**src/rtl/udma_jtag_tx_arb.sv**
```systemverilog
// Round-robin burst arbiter that merges NB_CH TX streams into the JTAG FIFO TX port.
// Optional macro JTAG_TX_ARB_PRIO_EN: channel 0 wins every arbitration it takes part in.
module udma_jtag_tx_arb #(
    parameter int NB_CH       = 4,
    parameter int DATA_WIDTH  = 32,
    parameter int BURST_WIDTH = 4
) (
    input  logic                                clk_i,
    input  logic                                rst_i,
    input  logic [NB_CH-1:0][DATA_WIDTH-1:0]    req_data_i,
    input  logic [NB_CH-1:0]                    req_valid_i,
    output logic [NB_CH-1:0]                    req_ready_o,
    input  logic [BURST_WIDTH-1:0]              burst_len_i,
    output logic [DATA_WIDTH-1:0]               out_data_o,
    output logic                                out_valid_o,
    input  logic                                out_ready_i,
    output logic [NB_CH-1:0]                    grant_o,
    output logic [$clog2(NB_CH)-1:0]            grant_id_o,
    output logic                                busy_o
);

    localparam int IDW = $clog2(NB_CH);
    localparam int IW  = IDW + 1;

    typedef enum logic {
        ST_IDLE  = 1'b0,
        ST_GRANT = 1'b1
    } state_t;

    state_t                 state;
    logic [NB_CH-1:0]       r_grant;
    logic [IDW-1:0]         r_gid;
    logic [IDW-1:0]         r_last;
    logic [BURST_WIDTH-1:0] r_len;
    logic [BURST_WIDTH-1:0] r_cnt;

    logic                   pick_hit;
    logic [IDW-1:0]         pick_id;
    logic [IW-1:0]          rr_sum;
    logic [IDW-1:0]         rr_idx;
    logic                   last_word;

    // Pick the first valid channel after r_last; scan downward so the nearest one wins.
    always_comb begin
        pick_hit = 1'b0;
        pick_id  = '0;
        rr_sum   = '0;
        rr_idx   = '0;
        for (int i = NB_CH; i >= 1; i--) begin
            rr_sum = IW'(r_last) + IW'(i);
            rr_idx = (rr_sum >= IW'(NB_CH)) ? IDW'(rr_sum - IW'(NB_CH))
                                            : IDW'(rr_sum);
            if (req_valid_i[rr_idx]) begin
                pick_hit = 1'b1;
                pick_id  = rr_idx;
            end
        end
`ifdef JTAG_TX_ARB_PRIO_EN
        if (req_valid_i[0]) begin
            pick_id = '0;
        end
`else
`endif
    end

    assign last_word = (r_cnt == (r_len - BURST_WIDTH'(1)));

    // Grant FSM: arbitrate in idle, hold the grant for the latched burst length.
    always_ff @(posedge clk_i or posedge rst_i) begin
        if (rst_i) begin
            state   <= ST_IDLE;
            r_grant <= '0;
            r_gid   <= '0;
            r_last  <= IDW'(NB_CH - 1);
            r_len   <= BURST_WIDTH'(1);
            r_cnt   <= '0;
        end else begin
            unique case (state)
                ST_IDLE: begin
                    if (pick_hit) begin
                        state   <= ST_GRANT;
                        r_grant <= NB_CH'(1) << pick_id;
                        r_gid   <= pick_id;
                        r_len   <= (burst_len_i == '0) ? BURST_WIDTH'(1)
                                                       : burst_len_i;
                        r_cnt   <= '0;
                    end
                end
                ST_GRANT: begin
                    if (!req_valid_i[r_gid]) begin
                        state   <= ST_IDLE;
                        r_last  <= r_gid;
                        r_grant <= '0;
                        r_cnt   <= '0;
                    end else if (out_ready_i) begin
                        if (last_word) begin
                            state   <= ST_IDLE;
                            r_last  <= r_gid;
                            r_grant <= '0;
                            r_cnt   <= '0;
                        end else begin
                            r_cnt <= r_cnt + BURST_WIDTH'(1);
                        end
                    end
                end
                default: begin
                    state   <= ST_IDLE;
                    r_grant <= '0;
                end
            endcase
        end
    end

    // Combinational pass-through of the granted channel; everything quiet in idle.
    always_comb begin
        req_ready_o = '0;
        out_data_o  = '0;
        out_valid_o = 1'b0;
        if (state == ST_GRANT) begin
            out_data_o         = req_data_i[r_gid];
            out_valid_o        = req_valid_i[r_gid];
            req_ready_o[r_gid] = out_ready_i;
        end
    end

    assign grant_o    = r_grant;
    assign busy_o     = (state == ST_GRANT);
    assign grant_id_o = busy_o ? r_gid : '0;

endmodule

```
**config.mk**
```make
export PLATFORM = asap7
export DESIGN_NAME = udma_jtag_tx_arb
export DESIGN_NICKNAME = d
export VERILOG_FILES = /design/src/rtl/udma_jtag_tx_arb.sv
export SDC_FILE = /design/constraint.sdc
export NUM_CORES = 1
export LEC_CHECK = 0
export BUFFER_PORTS_ARGS = -buffer_cell BUFx4_ASAP7_75t_R
export CORE_MARGIN = 0.5
export CORE_UTILIZATION = 40
export CORNER = BC
export DETAILED_ROUTE_END_ITERATION = 10
export HOLD_SLACK_MARGIN = 2.0
export PLACE_DENSITY = 0.74
export RECOVER_POWER = 50
export SLEW_MARGIN = 20
export SYNTH_ARGS = -nofsm -noshare
export SYNTH_HDL_FRONTEND = slang
export SYNTH_SLANG_ARGS = --single-unit
```
**constraint.sdc**
```tcl
# times in ps, capacitances in fF
create_clock -name clk_i -period 360 [get_ports clk_i]
set_input_delay 18 -clock clk_i [delete_from_list [all_inputs] [get_ports clk_i]]
set_output_delay 18 -clock clk_i [all_outputs]
set_load 2 [all_outputs]
```
==> results of run 1 <==
[synth_stat cells, types with 2 or more instances]
library cell / count
AND2x2: 72
AND3x1: 10
AO21x1: 71
AOI211x1: 2
AOI21x1: 2
BUFx2: 29
BUFx3: 3
BUFx6f: 2
DFFASRHQNx1: 17
INVx1: 20
NAND2x1: 13
NAND3x1: 3
NOR2x1: 3
OA211x2: 35
OA21x2: 4
OA31x2: 3
OAI21x1: 5
OAI22x1: 2
OR2x2: 35
OR3x1: 10
OR4x1: 4
OR5x1: 5
XNOR2x2: 2
XOR2x2: 3
[state kept, by name (all words and copies together) (netlist names)]
signal	flops
r_gid	2
r_len	4
r_last	2
r_cnt	4
grant_o	4
busy_o	1
[per-layer routing]
metal / GRT usage / vias up
M1: - / 1607
M3: 0.209 / 333
M7: 0 / -
M4: 0.0332 / 112
M2: 0.277 / 2075
M6: 0 / 0
M5: 0.0635 / 0
[per-stage QoR]
step | cell area, sq um | utilization | hold WS (ps)
floorplan | 39.6 | - | 22.9
finish | 58.6 | 0.616 | 10.1
global placement | 58.1 | 0.611 | 38.3
CTS | 58.4 | 0.614 | 2.58
global route | 58.6 | 0.616 | 8.85
detailed placement | 58.1 | 0.611 | 38.1
[cell type report]
cell class,count,area [sq um]
Clock buffer,4,0.292
Tap cell,72,2.10
Sequential cell,17,6.44
Timing Repair Buffer,190,19.2
Multi-Input combinational cell,293,28.8
Tie cell,17,0.744
Inverter,21,0.948
Fill cell,571,36.4
[worst max-delay path: stages, from the launching register on]
cell	delay [ps]
DFFASRHQNx1	51
BUFx3	38
AND2x2	40
AOI211x1	19
OR3x1	38
INVx1	10
BUFx4	21
[report_power, final]
part	internal (W)	switching [W]	leakage, nW
logic	0.000647	0.000449	36.5
clock network	0.0000149	0.0000228	0.174
registers	0.000104	0.0000507	1.91
[cell usage in the layout (no fill, tap or decap), types with 2 or more instances in the layout]
master and count:
BUFx2 9, AND2x2 72, AOI211x1 2, OR2x2 35, AOI21x1 2, AO21x1 71
OAI22x1 2, OR4x1 4, AND3x1 10, TIEHIx1 17, OA211x2 35, NOR2x1 3
BUFx3 3, NAND2x1 13, DFFASRHQNx1 17, OR5x1 5, INVx1 20, OR3x1 10
XOR2x2 3, NAND3x1 3, XNOR2x2 2, OA21x2 4, OA31x2 3, BUFx4 182
OAI21x1 5
[worst paths after layout]
check	startpoint	end	slack [ps]	depth (start not counted)
max in group asynchronous	rst_i	r_last[1]	302	2
setup reg to reg	r_gid[1]	r_cnt[2]	79	6
min in group asynchronous	rst_i	r_gid[0]	14	2
setup / recovery	r_gid[1]	out_valid_o	59	6
hold / removal	out_ready_i	busy_o	10	3
hold reg to reg	grant_o[0]	grant_o[0]	38	1
[logic make-up (layout without fill, tap and decap cells)]
logic type | Yosys count | in the layout
buf+inv | 55 | 215
compound gates | 128 | 128
simple gates | 160 | 160
flops | 17 | 17
other cells | 1 | 17
xor+xnor | 5 | 5
[timing repair]
item	CTS	global route
hold endpoints to repair	0	3
hold buffers	0	3
setup buffers	0	0
==> impl_metrics.py, run 1 <==
metrics = {
    "place": {
        "place_ws_ps": 98.4,
        "gp_congestion": 0.573,
        "io_buffers": 182,
        "dp_hpwl_um": 907,
        "placed_cells": 607,
    },
    "floorplan": {
        "start_util": 0.410,
        "fp-row-count": 36,
        "dieArea_sq_um": 118,
        "io_pins": 183,
        "core_sq_um": 95.0,
        "die_w_um": 10.9,
        "fp.dieH_um": 10.9,
    },
    "logic_synthesis": {
        "async_flop_share": 1.00,
        "ys_ff_latch": 17,
        "synth_adder_area_share": 0,
        "synth_comb_area_leader": "simple AND/OR/NAND/NOR gates",
        "ys.flop_type": "DFFASRHQNx1",
        "yosys_warnings": 1,
        "synth_top_cell_by_area": "DFFASRHQNx1",
        "ys_seq_area_frac": 0.165,
        "synth_cell_types": 35,
        "synthTopCellsByArea": "DFFASRHQNx1 17%, AND2x2 16%, AO21x1 16%",
        "synth_cells": 366,
        "synth-compound-area-share": 0.344,
        "synthXorXnorAreaFrac": 0.0206,
        "synth_area_sq_um": 38.9,
        "avgSynthCellArea_sq_um": 0.106,
        "synth_top_cell_area_share": 0.165,
        "yosys.area_share.simple": 0.376,
    },
    "timing": {
        "slew_viol_final": 0,
        "worst_pin_slew_ps": 155,
        "period_share": 0.837,
        "fin_tns_setup_ps": 0,
        "fmax_mhz": 3320,
        "min_period_ps": 301,
        "hold_viol_final": 0,
        "slew_headroom": 0.514,
        "grt_setup_unrepaired": "false",
        "fin_skew_ps": 3.43,
        "timing.final.ws_setup_ps": 58.5,
        "setup_viol": 0,
    },
    "drt": {
        "drc": 0,
        "via_per_inst": 6.72,
        "wirelength_m2_um": 399,
        "routed.top_layer": "M5",
        "wl_m3_um": 512,
        "drt_iter0_drc": 137,
        "num_vias": 4127,
        "wl_per_cell_um": 1.90,
        "ant_nets": 0,
        "route.m4.wl_um": 146,
        "wirelength_um": 1170,
        "dr.pass1.iters": 4,
    },
    "clock_network": {
        "cts_buffers": 3,
        "cts_resized": 0,
        "clk_pin_slew_ps": 23,
        "clk_latency_ps": 33,
        "clock-sinks": 17,
        "cts_root_buf": "BUFx2",
        "cts_htree_levels": 1,
        "cts_tree": "done",
        "clockBufferDepth": 2,
    },
    "final_layout": {
        "final_cells": 614,
        "syn_to_final_growth_pct": 50.4,
        "layout-drive-gt1-share": 0.648,
        "antennaDiodeCount": 0,
        "nets": 682,
    },
    "grt": {
        "grt_use_total": 0.118,
        "grt_pass1_vias": 3976,
        "overflow": 0,
        "grt_pass1_wl_um": 1880,
        "grt_max_degree": 73,
    },
    "run_status": {
        "run_status": "completed",
    },
    "pwr": {
        "powerDensity_nw_per_um2": 22000,
        "total_leakage_power_nw": 38.6,
        "total_power_w": 0.00129,
        "vdd_drop_max_v": 0.00597,
    },
    "setup_path": {
        "critPathKind": "flop to primary output",
        "arrival_ps": 283,
        "worstPathRequired_ps": 342,
        "start_kind": "flop",
        "critPathMaxFanout": 72,
        "endpoint_kind": "primary output",
    },
    "min_path": {
        "worstHoldPathType": "primary input to flop",
    },
    "job": {
        "cap_viol_max_count": 0,
    },
}
Note: power is estimated with default switching activity, not from simulation.
==> run 2, diff against run 1 <==
ABC_AREA = 1   (was unset)
PLACE_DENSITY = 0.78   (was 0.74)
clock period = 260 ps   (was 360 ps; I/O delays follow)
==> run 2 against run 1 <==
Final cell count is 9.9% lower. Largest cell class unchanged. Largest power group unchanged. Total power is 32% higher. Critical path depth stayed put. Critical path type unchanged. Clock skew is 0.72 ps lower. Sequential power is 33% higher. First-iteration DRC count is 30% lower. Combinational power is 32% higher. Synthesized cell count is 19% lower. Non-clock buffer count is 2 higher. Global-route usage is 0.37 points lower.
==> impl_metrics.py, run 2 <==
metrics = {
    "run_status": {
        "run_status": "completed",
    },
    "pwr": {
        "vdd_drop_max_v": 0.00727,
        "powerDensity_nw_per_um2": 30300,
        "total_leakage_power_nw": 32.5,
        "total_power_w": 0.00171,
    },
    "timing": {
        "slew_headroom": 0.663,
        "grt_setup_unrepaired": "false",
        "fin_skew_ps": 2.71,
        "worst_pin_slew_ps": 108,
        "fin_tns_setup_ps": 0,
        "hold_viol_final": 0,
        "slew_viol_final": 0,
        "period_share": 0.971,
        "min_period_ps": 252,
        "fmax_mhz": 3960,
        "setup_viol": 0,
    },
    "place": {
        "io_buffers": 182,
        "gp_congestion": 0.580,
        "postPlaceCellArea_sq_um": 55.7,
        "dp_hpwl_um": 853,
    },
    "logic_synthesis": {
        "synth_cells": 295,
        "yosysMostFrequentCell": "AO22x1",
        "synth_top_cell_area_share": 0.235,
        "yosys_warnings": 1,
        "ys.flop_type": "DFFASRHQNx1",
        "async_flop_share": 1.00,
        "synth_cell_types": 31,
        "synthTopCellsByArea": "AO22x1 24%, DFFASRHQNx1 18%, OA21x2 10%",
        "synth_area_sq_um": 35.7,
        "avgSynthCellArea_sq_um": 0.121,
        "ys_seq_area_frac": 0.180,
        "ys_ff_latch": 17,
        "yosys-top-cells-count": "64 x AO22x1, 35 x OA21x2, 27 x NAND2x1",
        "synth_top_cell_by_area": "AO22x1",
    },
    "drt": {
        "num_vias": 3564,
        "dr.pass1.iters": 2,
        "ant_nets": 0,
        "drc": 0,
        "wl_per_cell_um": 1.86,
        "via_per_inst": 6.44,
        "route.m4.wl_um": 168,
        "wirelength_m2_um": 349,
        "drt_iter0_drc": 96,
        "wl_m3_um": 449,
        "wirelength_um": 1030,
    },
    "clock_network": {
        "cts_htree_levels": 1,
        "cts_root_buf": "BUFx2",
        "clock-sinks": 17,
        "clk_pin_slew_ps": 25,
        "clockBufferDepth": 2,
        "cts_buffers": 3,
        "cts_tree": "done",
        "cts_resized": 0,
        "clk_latency_ps": 34,
    },
    "floorplan": {
        "die_w_um": 10.5,
        "fp.dieH_um": 10.5,
        "core_sq_um": 86.3,
        "io_pins": 183,
        "fp-row-count": 34,
        "start_util": 0.414,
        "dieArea_sq_um": 109,
    },
    "setup_path": {
        "critPathSlowestCell": "DFFASRHQNx1",
        "worstPathRequired_ps": 247,
        "reg2reg_depth": 10,
        "start_kind": "flop",
        "critPathMaxFanout": 33,
        "cp_slowest_stage_delay_ps": 67,
        "endpoint_kind": "primary output",
        "arrival_ps": 239,
        "critPathKind": "flop to primary output",
        "crit_chain": "INVx1 -> NOR2x1 -> BUFx3 -> AO22x1 -> OA21x2 -> BUFx4",
    },
    "final_layout": {
        "mostFrequentLayoutCells": "182 x BUFx4, 64 x AO22x1, 35 x OA21x2",
        "antennaDiodeCount": 0,
        "syn_to_final_growth_pct": 57.4,
        "fin_area_sq_um": 56.3,
        "layout_commonest_cell": "BUFx4",
        "nets": 625,
        "layout-drive-gt1-share": 0.553,
    },
    "grt": {
        "grt_pass1_vias": 3424,
        "grt_max_degree": 35,
        "grt_pass1_wl_um": 1650,
        "overflow": 0,
        "grt_use_total": 0.114,
    },
    "min_path": {
        "worstHoldPathType": "primary input to asynchronous set/reset pin",
    },
    "job": {
        "cap_viol_max_count": 0,
    },
}
-- run 2: cell count changes after synthesis, sizes merged, moves of 8 or more --
cell / delta
NAND2: +20
AO21: -59
AND2: -65
AO22: +63
OR2: -33
AND3: -8
BUF: -12
AOI21: +10
OA21: +31
OAI21: +10
OR3: -10
NOR2: +28
OA211: -35
-- run 2: metal layers --
metal	GRT usage	vias up	share of wire
M7	0	-	0
M6	0	0	0
M5	0.0374	0	0.059
M3	0.210	275	0.44
M4	0.0442	88	0.16
M1	-	1404	-
M2	0.270	1797	0.34
-- run 2: cell families (layout without fill, tap and decap cells) --
logic type             Yosys count  in the layout  share of synthesized area
AND/OR/NAND/NOR                 80             80                      0.231
flip-flops                      17             17                      0.180
AO/OA/AOI/OAI                  139            139                      0.458
other                            1             17                    0.00122
buffers and inverters           50            224                     0.0926
XOR/XNOR                         8              8                     0.0363
-- run 2: path summary, 6_finish.rpt --
kind | startpoint | to | slack [ps]
worst min register to register | grant_o[0] | grant_o[0] | 47
min in group clk_i | burst_len_i[3] | r_len[3] | 7
worst max-delay path | r_gid[1] | out_data_o[15] | 8
worst max register to register | r_last[0] | r_cnt[3] | 14
max in group asynchronous | rst_i | r_last[0] | 210
worst min-delay path | rst_i | grant_o[1] | 5
-- run 2: repair_timing --
item                      4_1_cts  5_1_grt
hold buffers                    3        0
setup buffers                   0        0
hold endpoints to repair        3        0
-- run 2: critical path: cells and delay by family, from the launching register on --
family                 cells  cell delay, ps
flip-flops                 1              67
AND/OR/NAND/NOR            1              11
AO/OA/AOI/OAI              2              46
buffers and inverters      3              75
-- run 2: power by group --
group | switching [W] | total (W) | internal [W]
clock | 0.0000356 | 0.0000539 | 0.0000182
combinational | 0.000696 | 0.00145 | 0.000751
sequential | 0.0000677 | 0.000206 | 0.000138
total | 0.000799 | 0.00171 | 0.000908
-- run 2: area by class of cell --
cell class,count,area [sq um]
inverter,28,1.39
tap,68,1.98
clock buffer,3,0.219
timing repair buffer,192,19.5
sequential,17,6.44
fill,482,30.0
tie,17,0.744
multi-input combinational,227,25.9
clock inverter,1,0.0875
-- run 2: through the flow --
stage	util	hold WS, ps	std cells	setup WS (ps)
6_report	0.652	5.10	553	7.56
3_5_place_dp	0.646	34.6	546	19.2
3_3_place_gp	0.646	34.0	546	22.8
4_1_cts	0.652	6.08	553	11.1
2_1_floorplan	-	15.9	311	59.6
5_1_grt	0.652	7.21	553	1.07
